This run uses the IHP SG13G2 PDK with a modified .lib file. The gates' delay, capacitance and power values were changed, so the results differ from those of the original IHP SG13G2. The other PDK files (.lef, .gds, wire RC) are unchanged.

$ cat src/rtl/jpeg_pkg.sv
// Shared definitions for the JPEG encoder datapath. These are the zigzag
// scan table, the block size and the zigzag read FSM states.
package jpeg_pkg;

    localparam int BLK_N = 64;

    // Zigzag position -> raster index (row * 8 + col), standard JPEG scan.
    localparam logic [5:0] ZZ [64] = '{
        6'd0,  6'd1,  6'd8,  6'd16, 6'd9,  6'd2,  6'd3,  6'd10,
        6'd17, 6'd24, 6'd32, 6'd25, 6'd18, 6'd11, 6'd4,  6'd5,
        6'd12, 6'd19, 6'd26, 6'd33, 6'd40, 6'd48, 6'd41, 6'd34,
        6'd27, 6'd20, 6'd13, 6'd6,  6'd7,  6'd14, 6'd21, 6'd28,
        6'd35, 6'd42, 6'd49, 6'd56, 6'd57, 6'd50, 6'd43, 6'd36,
        6'd29, 6'd22, 6'd15, 6'd23, 6'd30, 6'd37, 6'd44, 6'd51,
        6'd58, 6'd59, 6'd52, 6'd45, 6'd38, 6'd31, 6'd39, 6'd46,
        6'd53, 6'd60, 6'd61, 6'd54, 6'd47, 6'd55, 6'd62, 6'd63
    };

    typedef enum logic {IDLE, STREAM} zz_rd_state_t;

endpackage

$ cat src/rtl/dct_pingpong_buf.sv
// Two banks of 64 coefficients held in flops. It has one synchronous write
// port and one combinational read port. The contents are not reset.
module dct_pingpong_buf
    import jpeg_pkg::*;
#(
    parameter int DW = 12
) (
    input  logic          clk,
    input  logic          we,
    input  logic          wr_bank,
    input  logic [5:0]    wr_addr,
    input  logic [DW-1:0] wr_data,
    input  logic          rd_bank,
    input  logic [5:0]    rd_addr,
    output logic [DW-1:0] rd_data
);

    logic [DW-1:0] mem [2][BLK_N];

    always_ff @(posedge clk) begin
        if (we) begin
            mem[wr_bank][wr_addr] <= wr_data;
        end
    end

    assign rd_data = mem[rd_bank][rd_addr];

endmodule

$ cat src/rtl/dct_zigzag_sequencer.sv
// Accepts DCT coefficients in raster order into a ping-pong buffer and replays
// each completed block in zigzag order over a valid/ready output.
module dct_zigzag_sequencer
    import jpeg_pkg::*;
#(
    parameter int DW = 12
) (
    input  logic          clk,
    input  logic          rst,
    input  logic          dstrb,
    input  logic          din_vld,
    input  logic [DW-1:0] din,
    output logic          din_rdy,
    output logic          dout_vld,
    output logic [DW-1:0] dout,
    output logic [5:0]    dout_idx,
    output logic          dout_last,
    input  logic          dout_rdy,
    output logic          busy,
    output logic          err_abort
);

    // Handshakes: a word moves on a rising edge where its valid and ready
    // are both high. Once valid is raised, the payload holds until accepted.

    logic [1:0]    full_q, full_set, full_clr;
    logic          wr_bank_q, rd_bank_q, rd_bank_d;
    logic [5:0]    wr_idx_q, rd_idx_q, rd_idx_d, rd_nxt;
    logic [DW-1:0] dout_q, dout_d, rd_data;
    logic          err_q;
    zz_rd_state_t  state_q, state_d;

    logic          wr_acc, wr_done;
    logic [5:0]    wr_eff;
    logic          rd_sel_bank;
    logic [5:0]    rd_addr;

    // ---------------- write side ----------------
    assign din_rdy  = !rst && !full_q[wr_bank_q];
    assign wr_acc   = din_vld && din_rdy;
    assign wr_eff   = dstrb ? 6'd0 : wr_idx_q;
    assign wr_done  = wr_acc && (wr_eff == 6'd63);
    assign full_set = {wr_done && wr_bank_q, wr_done && !wr_bank_q};

    always_ff @(posedge clk or posedge rst) begin
        if (rst) begin
            wr_bank_q <= 1'b0;
            wr_idx_q  <= 6'd0;
            err_q     <= 1'b0;
        end else begin
            // A strobe in the middle of a block drops the partial data.
            if (dstrb && (wr_idx_q != 6'd0)) begin
                err_q <= 1'b1;
            end
            if (wr_acc) begin
                if (wr_done) begin
                    wr_idx_q  <= 6'd0;
                    wr_bank_q <= !wr_bank_q;
                end else begin
                    wr_idx_q  <= wr_eff + 6'd1;
                end
            end else if (dstrb) begin
                wr_idx_q <= 6'd0;
            end
        end
    end

    dct_pingpong_buf #(.DW(DW)) u_buf (
        .clk     (clk),
        .we      (wr_acc),
        .wr_bank (wr_bank_q),
        .wr_addr (wr_eff),
        .wr_data (din),
        .rd_bank (rd_sel_bank),
        .rd_addr (rd_addr),
        .rd_data (rd_data)
    );

    // ---------------- read side ----------------
    assign rd_nxt = rd_idx_q + 6'd1;

    // The read address points at the word that the next load would take.
    // After index 63 that is the head of the other bank.
    always_comb begin
        rd_sel_bank = rd_bank_q;
        rd_addr     = ZZ[0];
        if (state_q == STREAM) begin
            if (rd_idx_q == 6'd63) begin
                rd_sel_bank = !rd_bank_q;
            end else begin
                rd_addr = ZZ[rd_nxt];
            end
        end
    end

    always_comb begin
        state_d   = state_q;
        rd_idx_d  = rd_idx_q;
        rd_bank_d = rd_bank_q;
        dout_d    = dout_q;
        full_clr  = 2'b00;
        case (state_q)
            IDLE: begin
                if (full_q[rd_bank_q]) begin
                    state_d  = STREAM;
                    rd_idx_d = 6'd0;
                    dout_d   = rd_data;
                end
            end
            STREAM: begin
                if (dout_rdy) begin
                    if (rd_idx_q == 6'd63) begin
                        full_clr  = rd_bank_q ? 2'b10 : 2'b01;
                        rd_bank_d = !rd_bank_q;
                        rd_idx_d  = 6'd0;
                        if (full_q[!rd_bank_q]) begin
                            dout_d = rd_data;
                        end else begin
                            state_d = IDLE;
                        end
                    end else begin
                        rd_idx_d = rd_nxt;
                        dout_d   = rd_data;
                    end
                end
            end
            default: state_d = IDLE;
        endcase
    end

    always_ff @(posedge clk or posedge rst) begin
        if (rst) begin
            state_q   <= IDLE;
            rd_idx_q  <= 6'd0;
            rd_bank_q <= 1'b0;
            dout_q    <= '0;
            full_q    <= 2'b00;
        end else begin
            state_q   <= state_d;
            rd_idx_q  <= rd_idx_d;
            rd_bank_q <= rd_bank_d;
            dout_q    <= dout_d;
            full_q    <= (full_q | full_set) & ~full_clr;
        end
    end

    assign dout_vld  = (state_q == STREAM);
    assign dout      = dout_q;
    assign dout_idx  = rd_idx_q;
    assign dout_last = dout_vld && (rd_idx_q == 6'd63);
    assign busy      = (|full_q) || dout_vld;
    assign err_abort = err_q;

endmodule

$ cat config.mk
export PLATFORM = ihp-sg13g2
export DESIGN_NAME = dct_zigzag_sequencer
export DESIGN_NICKNAME = d
export VERILOG_FILES = /design/src/rtl/jpeg_pkg.sv /design/src/rtl/dct_pingpong_buf.sv /design/src/rtl/dct_zigzag_sequencer.sv
export SDC_FILE = /design/constraint.sdc
export NUM_CORES = 2
export LEC_CHECK = 0
export BUFFER_PORTS_ARGS = -buffer_cell sg13g2_buf_2
export CAP_MARGIN = 10
export CORE_MARGIN = 24
export CORE_UTILIZATION = 60
export DETAILED_ROUTE_END_ITERATION = 12
export GPL_ROUTABILITY_DRIVEN = 0
export GPL_TIMING_DRIVEN = 0
export LIB_FILES = /design/modified/sg13g2_stdcell_typ_1p20V_25C.lib
export PLACE_DENSITY = 0.87
export SETUP_SLACK_MARGIN = 0.5
export SLEW_MARGIN = 40
export SYNTH_ARGS = -nofsm -noshare
export SYNTH_HDL_FRONTEND = slang
export SYNTH_SLANG_ARGS = --single-unit
$ cat constraint.sdc
create_clock -name clk -period 3.3 [get_ports clk]
set_input_delay 0.825 -clock clk [delete_from_list [all_inputs] [get_ports clk]]
set_output_delay 0.825 -clock clk [all_outputs]
set_load 0.01 [all_outputs]
$ cat ihp-sg13g2_excerpts/config.mk
# From ihp-sg13g2/config.mk (excerpt)
# The design's config.mk overrides what is set with ?=.
export DONT_USE_CELLS += \
sg13g2_lgcp_1 \
sg13g2_sighold \
sg13g2_slgcp_1 \
sg13g2_dfrbp_2
export CORE_MARGIN ?= 17.5
export PLACE_DENSITY ?= 0.65
export MIN_ROUTING_LAYER    ?= Metal2
export MAX_ROUTING_LAYER    ?= Metal5
$ cat ihp-sg13g2_excerpts/tech.lef
# From ihp-sg13g2/lef/sg13g2_tech.lef (excerpt)
LAYER Metal2
  TYPE ROUTING ;
  DIRECTION VERTICAL ;
  PITCH 0.48 ;
  WIDTH 0.20 ;
END Metal2
LAYER Metal3
  TYPE ROUTING ;
  DIRECTION HORIZONTAL ;
  PITCH 0.42 ;
  WIDTH 0.20 ;
END Metal3
LAYER Metal4
  TYPE ROUTING ;
  DIRECTION VERTICAL ;
  PITCH 0.48 ;
  WIDTH 0.20 ;
END Metal4
LAYER Metal5
  TYPE ROUTING ;
  DIRECTION HORIZONTAL ;
  PITCH 0.42 ;
  WIDTH 0.20 ;
END Metal5
# From ihp-sg13g2/lef/sg13g2_stdcell.lef (excerpt)
SITE CoreSite
  CLASS CORE ;
  SIZE 0.48 BY 3.78 ;
END CoreSite
$ cat ihp-sg13g2_excerpts/setRC.tcl
# From ihp-sg13g2/setRC.tcl (excerpt)
# Resistance in kohm and capacitance in pF, per um of wire. Final timing uses extracted values instead.
set_layer_rc -layer Metal2 -resistance 2.53519E-03 -capacitance 1.69121E-04
set_layer_rc -layer Metal3 -resistance 1.54329E-03 -capacitance 1.82832E-04
set_layer_rc -layer Metal4 -resistance 6.31424E-04 -capacitance 1.66454E-04
set_layer_rc -layer Metal5 -resistance 6.84051E-04 -capacitance 8.57431E-05
set_wire_rc -signal -resistance 2.07259E-03 -capacitance 1.73072E-04
set_wire_rc -clock -resistance 2.48603E-03 -capacitance 1.44812E-04
$ cat ihp-sg13g2_excerpts/modified/cells.lib
/* modified .lib: these are not the original PDK's values */
/* An excerpt, not the whole library; the values are the modified ones that the flow read. It holds,
   for a selection of cell families, the type with the most instances after synthesis. It also
   covers part of the worst setup path after synthesis. Some of that path's arcs have their delay
   table, with only the index points near the path's slews and loads. Of an arc's conditions, only
   those that set its delay on the path are kept. The other tables are samples, cut to their first
   index points. Other cells, attributes and tables are omitted. */
/* /design/modified/sg13g2_stdcell_typ_1p20V_25C.lib (modified) */
library (sg13g2_stdcell_typ_1p20V_25C) {
  delay_model : table_lookup;
  capacitive_load_unit (1,pf);
  leakage_power_unit : "1pW";
  time_unit : "1ns";
  voltage_unit : "1V";
  input_threshold_pct_fall : 50;
  input_threshold_pct_rise : 50;
  nom_voltage : 1.2;
  output_threshold_pct_fall : 50;
  output_threshold_pct_rise : 50;
  slew_lower_threshold_pct_fall : 20;
  slew_lower_threshold_pct_rise : 20;
  slew_upper_threshold_pct_fall : 80;
  slew_upper_threshold_pct_rise : 80;
  power_lut_template (POWER_7x7ds1) {
    variable_1 : input_transition_time;
    variable_2 : total_output_net_capacitance;
  }
  lu_table_template (TIMING_DELAY_7x7ds1) {
    variable_1 : input_net_transition;
    variable_2 : total_output_net_capacitance;
  }
  power_lut_template (passive_POWER_7x1ds1) {
    variable_1 : input_transition_time;
  }
  cell (sg13g2_a21oi_1) {
    area : 9.072;
    cell_leakage_power : 152.254;
    pin (Y) {
      direction : "output";
      function : "!((A1*A2)+B1)";
      timing () {
        related_pin : "A1";
        timing_sense : negative_unate;
        timing_type : combinational;
        cell_rise (TIMING_DELAY_7x7ds1) {
          index_1 ("0.0186, 0.0966, 0.174");
          index_2 ("0.001, 0.0234");
          values ( \
            "0.0464411, 0.176916", \
            "0.0719213, 0.20905", \
            "0.0858692, 0.236067" \
          );
        }
      }
    }
    pin (A1) {
      direction : "input";
      capacitance : 0.00316462;
    }
    pin (A2) {
      direction : "input";
      capacitance : 0.00320196;
    }
    pin (B1) {
      direction : "input";
      capacitance : 0.0030222;
    }
  }
  cell (sg13g2_and2_1) {
    area : 9.072;
    cell_leakage_power : 203.663;
    pin (X) {
      direction : "output";
      function : "(A*B)";
      timing () {
        related_pin : "B";
        timing_sense : positive_unate;
        timing_type : combinational;
        cell_rise (TIMING_DELAY_7x7ds1) {
          index_1 ("0.0186, 0.0966, 0.174");
          index_2 ("0.001, 0.0234");
          values ( \
            "0.0623607, 0.122942", \
            "0.0895682, 0.150844", \
            "0.108117, 0.170447" \
          );
        }
      }
    }
    pin (A) {
      direction : "input";
      capacitance : 0.00261884;
    }
    pin (B) {
      direction : "input";
      capacitance : 0.0026122;
    }
  }
  cell (sg13g2_buf_1) {
    area : 7.2576;
    cell_leakage_power : 159.96;
    pin (X) {
      direction : "output";
      function : "A";
      timing () {
        related_pin : "A";
        timing_sense : positive_unate;
        timing_type : combinational;
        cell_fall (TIMING_DELAY_7x7ds1) {
          index_1 ("0.0186, 0.0966");
          index_2 ("0.001, 0.0234, 0.039");
          values ( \
            "0.0600761, 0.122996, 0.162762", \
            "0.0974487, 0.162035, 0.201877" \
          );
        }
      }
      internal_power () {
        related_pin : "A";
        rise_power (POWER_7x7ds1) {
          index_1 ("0.0186, 0.0966, 0.174");
          index_2 ("0.001, 0.0234, 0.039");
          values ( \
            "0.00428582, 0.00459332, 0.00458542", \
            "0.00408229, 0.00433433, 0.00439193", \
            "0.00411078, 0.00429568, 0.00430214" \
          );
        }
      }
    }
    pin (A) {
      direction : "input";
      capacitance : 0.00235393;
    }
  }
  cell (sg13g2_dfrbpq_1) {
    area : 48.9888;
    cell_leakage_power : 1000.61;
    pin (Q) {
      direction : "output";
      function : "IQ";
      timing () {
        related_pin : "CLK";
        timing_sense : non_unate;
        timing_type : rising_edge;
        cell_rise (TIMING_DELAY_7x7ds1) {
          index_1 ("0.0186, 0.0966");
          index_2 ("0.001, 0.0234, 0.039");
          values ( \
            "0.196953, 0.279161, 0.333739", \
            "0.244293, 0.327225, 0.381949" \
          );
        }
      }
    }
    pin (CLK) {
      direction : "input";
      capacitance : 0.00293586;
      internal_power () {
        rise_power (passive_POWER_7x1ds1) {
          index_1 ("0.0186, 0.0966, 0.174");
          values ( \
            "0.00961072, 0.00927463, 0.0092976" \
          );
        }
      }
    }
    pin (D) {
      direction : "input";
      capacitance : 0.0015048;
    }
    pin (RESET_B) {
      direction : "input";
      capacitance : 0.00539186;
    }
    ff (IQ,IQN) {
      clear : "RESET_B'";
      clocked_on : "CLK";
      next_state : "D";
    }
  }
  cell (sg13g2_inv_1) {
    area : 5.4432;
    cell_leakage_power : 111.516;
    pin (Y) {
      direction : "output";
      function : "!(A)";
      timing () {
        related_pin : "A";
        timing_sense : negative_unate;
        timing_type : combinational;
        cell_fall (TIMING_DELAY_7x7ds1) {
          index_1 ("0.0186, 0.0966");
          index_2 ("0.001, 0.0234");
          values ( \
            "0.0192873, 0.0699838", \
            "0.0384937, 0.114314" \
          );
        }
      }
    }
    pin (A) {
      direction : "input";
      capacitance : 0.00421515;
    }
  }
  cell (sg13g2_mux2_1) {
    area : 18.144;
    cell_leakage_power : 325.167;
    pin (X) {
      direction : "output";
      function : "(!S*A0)+(S*A1)";
      timing () {
        related_pin : "S";
        timing_sense : negative_unate;
        timing_type : combinational;
        when : "(A0 * !A1)";
        cell_fall (TIMING_DELAY_7x7ds1) {
          index_1 ("0.0186, 0.0966, 0.174");
          index_2 ("0.001, 0.0234");
          values ( \
            "0.20791, 0.307026", \
            "0.257988, 0.356995", \
            "0.289899, 0.38873" \
          );
        }
      }
      internal_power () {
        related_pin : "S";
        rise_power (POWER_7x7ds1) {
          index_1 ("0.0186, 0.0966");
          index_2 ("0.001, 0.0234");
          values ( \
            "0.00599067, 0.00624186", \
            "0.00593038, 0.00616884" \
          );
        }
      }
    }
    pin (A0) {
      direction : "input";
      capacitance : 0.00361472;
    }
    pin (A1) {
      direction : "input";
      capacitance : 0.00374999;
    }
    pin (S) {
      direction : "input";
      capacitance : 0.0065654;
    }
  }
  cell (sg13g2_nand2_1) {
    area : 7.2576;
    cell_leakage_power : 99.1196;
    pin (Y) {
      direction : "output";
      function : "!(A*B)";
    }
    pin (A) {
      direction : "input";
      capacitance : 0.00375171;
    }
    pin (B) {
      direction : "input";
      capacitance : 0.00387156;
    }
  }
  cell (sg13g2_nand2b_1) {
    area : 9.072;
    pin (Y) {
      direction : "output";
      function : "!(!A_N*B)";
      timing () {
        related_pin : "A_N";
        timing_sense : positive_unate;
        timing_type : combinational;
        cell_fall (TIMING_DELAY_7x7ds1) {
          index_1 ("0.0966, 0.174");
          index_2 ("0.001, 0.0234");
          values ( \
            "0.0825265, 0.166594", \
            "0.0999108, 0.184236" \
          );
        }
      }
    }
    pin (A_N) {
      direction : "input";
      capacitance : 0.00291483;
    }
    pin (B) {
      direction : "input";
      capacitance : 0.00393298;
    }
  }
  cell (sg13g2_nor2_1) {
    area : 7.2576;
    cell_leakage_power : 91.2159;
    pin (Y) {
      direction : "output";
      function : "!(A+B)";
      timing () {
        related_pin : "A";
        timing_sense : negative_unate;
        timing_type : combinational;
        cell_rise (TIMING_DELAY_7x7ds1) {
          index_1 ("0.0186, 0.0966");
          index_2 ("0.001, 0.0234");
          values ( \
            "0.0444648, 0.183292", \
            "0.0695472, 0.216282" \
          );
        }
      }
    }
    pin (A) {
      direction : "input";
      capacitance : 0.00425695;
    }
    pin (B) {
      direction : "input";
      capacitance : 0.00408668;
    }
  }
  cell (sg13g2_o21ai_1) {
    area : 9.072;
    cell_leakage_power : 244.415;
    pin (Y) {
      direction : "output";
      function : "!((A1+A2)*B1)";
      timing () {
        related_pin : "A1";
        timing_sense : negative_unate;
        timing_type : combinational;
        cell_rise (TIMING_DELAY_7x7ds1) {
          index_1 ("0.0186, 0.0966, 0.174");
          index_2 ("0.001, 0.0234, 0.039");
          values ( \
            "0.0728572, 0.243753, 0.360773", \
            "0.10393, 0.279075, 0.396402", \
            "0.124134, 0.309304, 0.427061" \
          );
        }
      }
    }
    pin (A1) {
      direction : "input";
      capacitance : 0.00418072;
    }
    pin (A2) {
      direction : "input";
      capacitance : 0.00414234;
    }
    pin (B1) {
      direction : "input";
      capacitance : 0.00397994;
    }
  }
  cell (sg13g2_or2_1) {
    area : 9.072;
    cell_leakage_power : 126.385;
    pin (X) {
      direction : "output";
      function : "(A+B)";
      timing () {
        related_pin : "A";
        timing_sense : positive_unate;
        timing_type : combinational;
        cell_rise (TIMING_DELAY_7x7ds1) {
          index_1 ("0.0186, 0.0966");
          index_2 ("0.001, 0.0234");
          values ( \
            "0.0546757, 0.118671", \
            "0.0907245, 0.155227" \
          );
        }
      }
    }
    pin (A) {
      direction : "input";
      capacitance : 0.00357969;
    }
    pin (B) {
      direction : "input";
      capacitance : 0.00333082;
    }
  }
  cell (sg13g2_tiehi) {
    area : 7.2576;
    cell_leakage_power : 96.3897;
    pin (L_HI) {
      direction : "output";
      function : "1";
    }
  }
  cell (sg13g2_xnor2_1) {
    area : 14.5152;
    cell_leakage_power : 206.453;
    pin (Y) {
      direction : "output";
      function : "!(A^B)";
      timing () {
        related_pin : "A";
        timing_sense : non_unate;
        timing_type : combinational;
        cell_rise (TIMING_DELAY_7x7ds1) {
          index_1 ("0.0186, 0.0966");
          index_2 ("0.001, 0.0234, 0.039");
          values ( \
            "0.0636434, 0.218106, 0.323326", \
            "0.0958672, 0.255742, 0.361388" \
          );
        }
      }
    }
    pin (A) {
      direction : "input";
      capacitance : 0.00708346;
    }
    pin (B) {
      direction : "input";
      capacitance : 0.00641127;
    }
  }
}
# results with the modified .lib
# Word level (Yosys, flattened, before mapping)
# Memories as Yosys holds them, arrays and structs flattened.
# Index checks and enable logic that the tools add are counted.
[word_totals]
regBits = 30
latch_bits = 0
ramBits = 1536
rom_bits = 384
inputBits = 17
out_inout_bits = 23
memories = 2
[memory_table]
columns = ["name", "words", "width", "rd", "rd_ports_with_merged_regs", "wr", "line", "text"]
rows = [
  ["u_buf.mem", 2, 768, 1, 0, 1, "dct_pingpong_buf.sv:18", "logic [DW-1:0] mem [2][BLK_N];"],
  ["(no name shown)", 64, 6, 1, 0, 0, "dct_zigzag_sequencer.sv:91", "rd_addr = ZZ[rd_nxt];"],
]
[classes]
n_addsub = 2
n_mul = 0
div = 0
order_cmp = 7
eq_ne = 5
n_shift = 0
muxes = 40
n_bitwise = 7
reduce_logical = 19
[op_table]
columns = ["cell", "count"]
rows = [
  ["768-bit 2-to-1 mux", 1],
  ["12-bit 2-to-1 mux", 7],
  ["12-bit binary-select mux with 6-bit select", 1],
  ["12-bit demux with 6-bit select", 1],
  ["6-bit 2-to-1 mux", 10],
  ["12-bit one-hot mux with 2 select lines", 1],
  ["7-bit greater-or-equal comparator, second input constant", 3],
  ["6-bit NOT with 7-bit output", 3],
  ["1-bit 2-to-1 mux", 13],
  ["6-bit by 1-bit adder with 6-bit output, second input constant", 2],
  ["6-bit == test, second input constant", 2],
  ["6-bit one-hot mux with 2 select lines", 1],
  ["1-bit logical AND", 8],
  ["2-bit 2-to-1 mux", 4],
  ["7-bit by 1-bit < comparator with 1-bit output, second input constant", 1],
  ["1-bit by 2-bit < comparator with 1-bit output, second input constant", 3],
  ["2-bit AND reduction", 3],
  ["6-bit nonzero test", 1],
  ["1-bit zero test", 4],
  ["2-bit inequality test, second input constant", 2],
  ["3-bit by 2-bit inequality test with 1-bit output, second input constant", 1],
  ["3-bit AND reduction", 1],
  ["2-bit AND", 1],
  ["2-bit NOT", 1],
  ["5 further kinds", 5],
]

# Logic depth before layout (Yosys ltp)
[depth]
ltp_word = 15
mapped_depth = 18
mapped_depth_nobuf = 10

# By module
# From an unflattened synthesis, not the netlist that was laid out.
[hier_totals]
cells_unflattened = 4995
hier_area_um2 = 137243.1
[modules_own_cells]
columns = ["mod", "n_inst", "cells_per_inst", "area_per_inst_um2", "seq_area_each_um2"]
rows = [
  ["dct_pingpong_buf", 1, 4756, 133690.5, 75246.8],
  ["dct_zigzag_sequencer", 1, 239, 3552.6, 1469.7],
]

# Worst setup path after synthesis
# OpenSTA, ideal clock, no wires.
[synth_timing]
path_type = "input-to-reg"
startpoint = "input port dstrb"
endpoint = "memory u_buf.mem[1][85] in the netlist's numbering"
setup_time_ns = 0.163
arrival_time_ns = 2.378
path_slack_ns = 0.759
stages = 11
n_path_buf = 5
cell_sequence = "buf_1 -> nand2b_1 -> buf_1 -> nor2_1 -> buf_1 -> and2_1 -> buf_2 -> inv_1 -> nor2_1 -> buf_2 -> mux2_1"
[synth_between]
elab_chain_len = 7
elab_cells_between_ends = 8
cone_classes = "2 x order compare; 4 x mux; 1 x bitwise; 1 x reduce/logical"
[synth_rtl]
columns = ["element", "line", "text"]
rows = [
  ["from (decl)", "dct_zigzag_sequencer.sv:10", "input logic dstrb,"],
  ["6-bit 2-to-1 mux *", "n/a", ""],
  ["6-bit NOT with 7-bit output (implied by the code) *", "dct_pingpong_buf.sv:22", "mem[wr_bank][wr_addr] <= wr_data;"],
  ["7-bit greater-or-equal comparator (implied by the code) / 7-bit by 1-bit < comparator with 1-bit output (equally long branches)", "dct_pingpong_buf.sv:22", ""],
  ["1-bit logical AND (implied by the code)", "dct_pingpong_buf.sv:22", ""],
  ["12-bit 2-to-1 mux (implied by the code)", "dct_pingpong_buf.sv:22", ""],
  ["12-bit demux with 6-bit select *", "dct_pingpong_buf.sv:22", ""],
  ["768-bit 2-to-1 mux (implied by the code) *", "dct_pingpong_buf.sv:22", ""],
  ["to (decl)", "dct_pingpong_buf.sv:18", ""],
]
# Every way passes the cells marked *; elsewhere a longest branch is shown, timed or not.

# Worst setup path after layout
[layout_timing]
startpoint = "register rd_idx_q[2], in the netlist dout_idx[2]"
endpoint = "register dout_q[3], in the netlist dout[3]"
[layout_between]
elab_chain_len = 15
elab_cells_between_ends = 22
cone_classes = "1 x add/sub; 2 x eq/ne; 14 x mux; 2 x bitwise; 1 x reduce/logical; 2 x memory"
[layout_rtl]
columns = ["element", "line", "text"]
rows = [
  ["from (decl)", "dct_zigzag_sequencer.sv:28", "logic [5:0] wr_idx_q, rd_idx_q, rd_idx_d, rd_nxt;"],
  ["from (signal assigned)", "dct_zigzag_sequencer.sv:140", "rd_idx_q <= rd_idx_d;"],
  ["6-bit by 1-bit adder with 6-bit output", "dct_zigzag_sequencer.sv:80", "assign rd_nxt = rd_idx_q + 6'd1;"],
  ["6-bit NOT with 7-bit output (implied by the code)", "dct_zigzag_sequencer.sv:91", ""],
  ["memory 64 x 6 bit", "n/a", ""],
  ["6-bit 2-to-1 mux (implied by the code) (2 in series)", "dct_zigzag_sequencer.sv:91", ""],
  ["6-bit 2-to-1 mux", "dct_zigzag_sequencer.sv:88", "if (rd_idx_q == 6'd63) begin"],
  ["6-bit 2-to-1 mux", "dct_zigzag_sequencer.sv:87", "if (state_q == STREAM) begin"],
  ["6-bit NOT with 7-bit output (implied by the code)", "dct_pingpong_buf.sv:26", "assign rd_data = mem[rd_bank][rd_addr];"],
  ["12-bit binary-select mux with 6-bit select", "dct_pingpong_buf.sv:26", ""],
  ["12-bit 2-to-1 mux (implied by the code) (2 in series)", "dct_pingpong_buf.sv:26", ""],
  ["12-bit 2-to-1 mux", "dct_zigzag_sequencer.sv:116", "if (full_q[!rd_bank_q]) begin"],
  ["12-bit 2-to-1 mux", "dct_zigzag_sequencer.sv:112", "if (rd_idx_q == 6'd63) begin"],
  ["12-bit 2-to-1 mux", "dct_zigzag_sequencer.sv:111", "if (dout_rdy) begin"],
  ["12-bit one-hot mux with 2 select lines", "dct_zigzag_sequencer.sv:102", "case (state_q)"],
  ["to (signal assigned)", "dct_zigzag_sequencer.sv:142", "dout_q <= dout_d;"],
  ["to (decl)", "dct_zigzag_sequencer.sv:29", "logic [DW-1:0] dout_q, dout_d, rd_data;"],
]
# Several ways; a longest one is shown, not always the timed one. The select of a mux whose other input is x is not followed.
# A chain may end at the register's enable or synchronous reset.

# Use of the excerpt's cells after synthesis
[synth_cell_usage]
columns = ["cell", "count", "area_um2"]
rows = [
  ["mux2_1", 1799, 32641.1],
  ["dfrbpq_1", 1566, 76716.5],
  ["buf_1", 308, 2235.3],
  ["nand2_1", 249, 1807.1],
  ["nor2_1", 175, 1270.1],
  ["o21ai_1", 63, 571.5],
  ["nand2b_1", 51, 462.7],
  ["a21oi_1", 50, 453.6],
  ["and2_1", 33, 299.4],
  ["or2_1", 16, 145.2],
  ["inv_1", 15, 81.6],
  ["xnor2_1", 7, 101.6],
  ["tiehi", 1, 7.3],
  ["types not in the excerpt (24)", 968, 19576.9],
  ["all cells", 5301, 136369.9],
]

# Cell delays on the worst setup path before layout
# OpenSTA, ideal clock, no wires.
[synth_launch]
path_type = "input-to-reg"
port_arrival_ns = 0.8250
[synth_path_arcs]
columns = ["cell", "arc", "edge_in_out", "input_transition_ns", "load_cap_pF", "arc_delay_ns"]
rows = [
  ["buf_1", "A->X", "fall->fall", 0.0000, 0.0341, 0.1409],
  ["nand2b_1", "A_N->Y", "fall->fall", 0.1271, 0.0023, 0.0944],
  ["buf_1", "A->X", "fall->fall", 0.0384, 0.0204, 0.1245],
  ["nor2_1", "A->Y", "fall->rise", 0.0814, 0.0024, 0.0736],
  ["buf_1", "A->X", "rise->rise", 0.0547, 0.0295, 0.1689],
  ["and2_1", "B->X", "rise->rise", 0.1465, 0.0028, 0.1064],
  ["buf_2", "A->X", "rise->rise", 0.0252, 0.0318, 0.1214],
  ["inv_1", "A->Y", "rise->fall", 0.0855, 0.0043, 0.0464],
  ["nor2_1", "A->Y", "fall->rise", 0.0314, 0.0160, 0.1426],
  ["buf_2", "A->X", "rise->rise", 0.1681, 0.0663, 0.2460],
  ["mux2_1", "S->X", "rise->fall", 0.1645, 0.0015, 0.2883],
]
[synth_path_end]
arrival_time_ns = 2.3783
t_required_ns = 3.1371
path_slack_ns = 0.7588

# results with the modified .lib
==> metrics.yaml <==
post-route-period-util_pct: 109
initialDrtViolationCount: 7958
max_freq_mhz: 278
path_max_fanout: 8
route.final.wire_length_um: 489000
cts.sinks: 1566
final_layout_size_suffix_gt1_share_pct: 14.2
vias_per_cell: 7.91
die_area_um2: 275000
path_clk_slew_ns: 0.03
worst_clock_skew_ns: 0.0260
critPathBufInv: 11
ctsHtreeMaxLevel: 5
drc: 0
cts_buffer_depth: 4
postSynthCellCount: 5301
cpPeakStageDelay_ns: 0.43
cts_made_buffers: 245
path_cells: "buf_8 > buf_16 > buf_16 > and2_1 > o21ai_1 > a221oi_1 > buf_1 > or3_1 > buf_16 > buf_1 > buf_8 > buf_1 > buf_8 > buf_8 > buf_16 > mux2_1 > mux4_1 > nor2_1 > o21ai_1 > a221oi_1 > o21ai_1"
yosys-top-cells-area: "dfrbpq_1, mux2_1, mux4_1"
synth_cell_type_count: 37
antenna_found_initial: 6
crit_family: "buffers and inverters"
synth_compound_area_share_pct: 1.25
syn-cell-area_um2: 136000
first_pass_iters: 5
cts_root_buf: "buf_16"
violations: "fanout limit, setup timing"
cts_tree: "built"
drv_fanout: 1
avgSynthCellArea_um2: 25.7
grt_max_degree: 17
num_rows: 125
synthXorXnorAreaFrac_pct: 0.128
min_period_ns: 3.59
synth_top_area_cell: "dfrbpq_1"
grt_setup_unrepaired: "true"
synth_top_area_share_pct: 56.3
cp_slowest_cell: "mux4_1"
drv_slew: 0
core_um2: 225000
start_util_pct: 60.6
routedWlPerCell_um: 62.9
relSlewSlack_pct: 63.3
criticalPathCategory: "reg2reg"
dr_total_vias: 61443
ys_warn_count: 1
port_buffers: 25
grt_pass1_wl_um: 611000
dp_hpwl_um: 352000
ys_ff_latch: 1566
start_kind: "register"
required_ns: 3.68
die_y_um: 525
seq_area_frac_synth_pct: 56.3
setup-tns-final_ns: -2.29
irDropWorstVdd_mv: 9.79
finalSetupViolations: 11
hold_viol_final: 0
globalRouteTotalUtil_pct: 21.3
final_util_pct: 76.2
final_nets: 7785
arrival_ns: 3.97
grt_pass1_vias: 55905
areaGrowthSynthToFinish_pct: 25.8
hold_class: "reg2reg"
holdBufCountCts: 0
grt-ovfl-total: 0
die_w_um: 525
synth-simple-area-share_pct: 5.68
cap_violations: 0
worstMarginPinSlew_ns: 0.921
outcome: "finished, violations left"
dp_slack_ns: -4.09
clk_latency_ns: 0.53
worst_setup_path_end_kind: "register"
power.density_nw_per_um2: 275
p_leak_nw: 8150
taps: 0
postRouteAntennaNets: 0
setup_ws_ns: -0.293
io-pin-count: 40
synth_comb_area_leader: "multiplexers"
muxShareOfSynthArea_pct: 32.0
metrics by stage:
stage                     cells  hold WS, ns  area, µm²  total power [W]
after floorplan            6836        0.351     148000           0.0270
after global placement     6861        0.433     148000           0.0296
after detailed placement   7342        0.402     151000           0.0304
after CTS                  7697        0.411     169000           0.0457
after global routing       7772        0.429     172000           0.0473
final                      7772        0.406     172000           0.0472
sequential cells by signal, summed over array words and instances, names as in the netlist:
| register | cells |
|---|---|
| u_buf.mem | 1536 |
| dout_vld | 1 |
| rd_bank_q | 1 |
| dout_idx | 6 |
| err_abort | 1 |
| dout | 12 |
| wr_idx_q | 6 |
| wr_bank_q | 1 |
| full_q | 2 |
worst reg2reg max path, stage by stage (launching register included):
cell	delay, ns
dfrbpq_2	0.25
buf_8	0.09
buf_16	0.08
buf_16	0.08
and2_1	0.08
o21ai_1	0.09
a221oi_1	0.24
buf_1	0.14
or3_1	0.13
buf_16	0.13
buf_1	0.14
buf_8	0.11
buf_1	0.12
buf_8	0.12
buf_8	0.10
buf_16	0.12
mux2_1	0.28
mux4_1	0.43
nor2_1	0.11
o21ai_1	0.23
a221oi_1	0.31
o21ai_1	0.10
report_power, final:
part / internal (W) / total, W / switching, W
combinational: 0.00378 / 0.00983 / 0.00605
sequential: 0.0226 / 0.0228 / 0.000180
clock: 0.00823 / 0.0145 / 0.00630
total: 0.0346 / 0.0472 / 0.0125
metal layers:
metal | routed length, µm | track usage (%) | vias up
Metal1 | - | - | 24234
Metal3 | 196000 | 32.7 | 6623
Metal5 | 17800 | 1.80 | -
Metal2 | 186000 | 43.8 | 29591
Metal4 | 89000 | 8.65 | 995
cells by family (layout without fill, tap and decap cells):
| group | Yosys count | after routing |
|---|---|---|
| flip-flops | 1566 | 1566 |
| XOR/XNOR | 12 | 12 |
| AO/OA/AOI/OAI | 163 | 163 |
| other | 1 | 1537 |
| AND/OR/NAND/NOR | 893 | 893 |
| multiplexers | 2086 | 2086 |
| buffers and inverters | 580 | 1515 |
synth_stat cells:
master	n
a221oi_1	33
xnor2_1	7
buf_16	8
tiehi	1
and4_1	9
dfrbpq_1	1566
nand3b_1	16
nor3_1	147
or3_1	9
xor2_1	5
or4_1	12
a21o_1	5
nor2b_1	27
nand2_2	1
o21ai_1	63
and2_1	33
inv_1	15
nand2b_1	51
or2_1	16
mux2_1	1799
nor2_2	2
buf_8	85
nand2_1	249
and3_1	4
nor4_1	61
nand4_1	16
nor2_1	175
nor3_2	3
inv_2	1
nor4_2	2
buf_4	52
a22oi_1	12
a21oi_1	50
buf_1	308
mux4_1	287
nand3_1	60
buf_2	111
worst paths after layout:
kind                               end         from  cells after the start  slack (ns)
min                           dout_vld    rd_bank_q                      2        0.41
max reg2reg                    dout[3]  dout_idx[2]                     21       -0.29
max in group asynchronous  wr_idx_q[5]          rst                      6        1.24
min in group asynchronous      dout[8]          rst                      3        1.00
min reg2reg                   dout_vld    rd_bank_q                      2        0.41
max                            dout[3]  dout_idx[2]                     21       -0.29
layout make-up:
type                    count  area [µm²]
tie cells                1536       11100
repair buffers            685       10000
fillers                  7224       53700
diodes                      1        5.44
flip-flops and latches   1566       76700
inverters                  16        90.7
plain buffers             564        8000
clock buffers             249       11300
multi-input cells        3154       54300
clock inverters             1        5.44
cell usage in the layout (no fill, tap or decap), drive strengths merged, types with 27 or more instances in the layout:
cell type	netlist	routed
o21ai	63	63
a21oi	50	50
and2	33	33
mux4	287	287
mux2	1799	1799
nor2b	27	27
nor2	177	177
nand2	250	250
tiehi	1	1536
a221oi	33	33
nor3	150	150
nand3	60	60
nor4	63	63
buf	564	1498
nand2b	51	51
dfrbpq	1566	1566
repair_timing:
| item | 4_1_cts | 5_1_grt |
|---|---|---|
| setup buffers | 105 | 74 |
| pin swaps | 85 | 64 |
| gates resized for setup | 858 | 257 |
| setup endpoints to repair | 1261 | 1033 |
(Power assumes the default switching activity.)
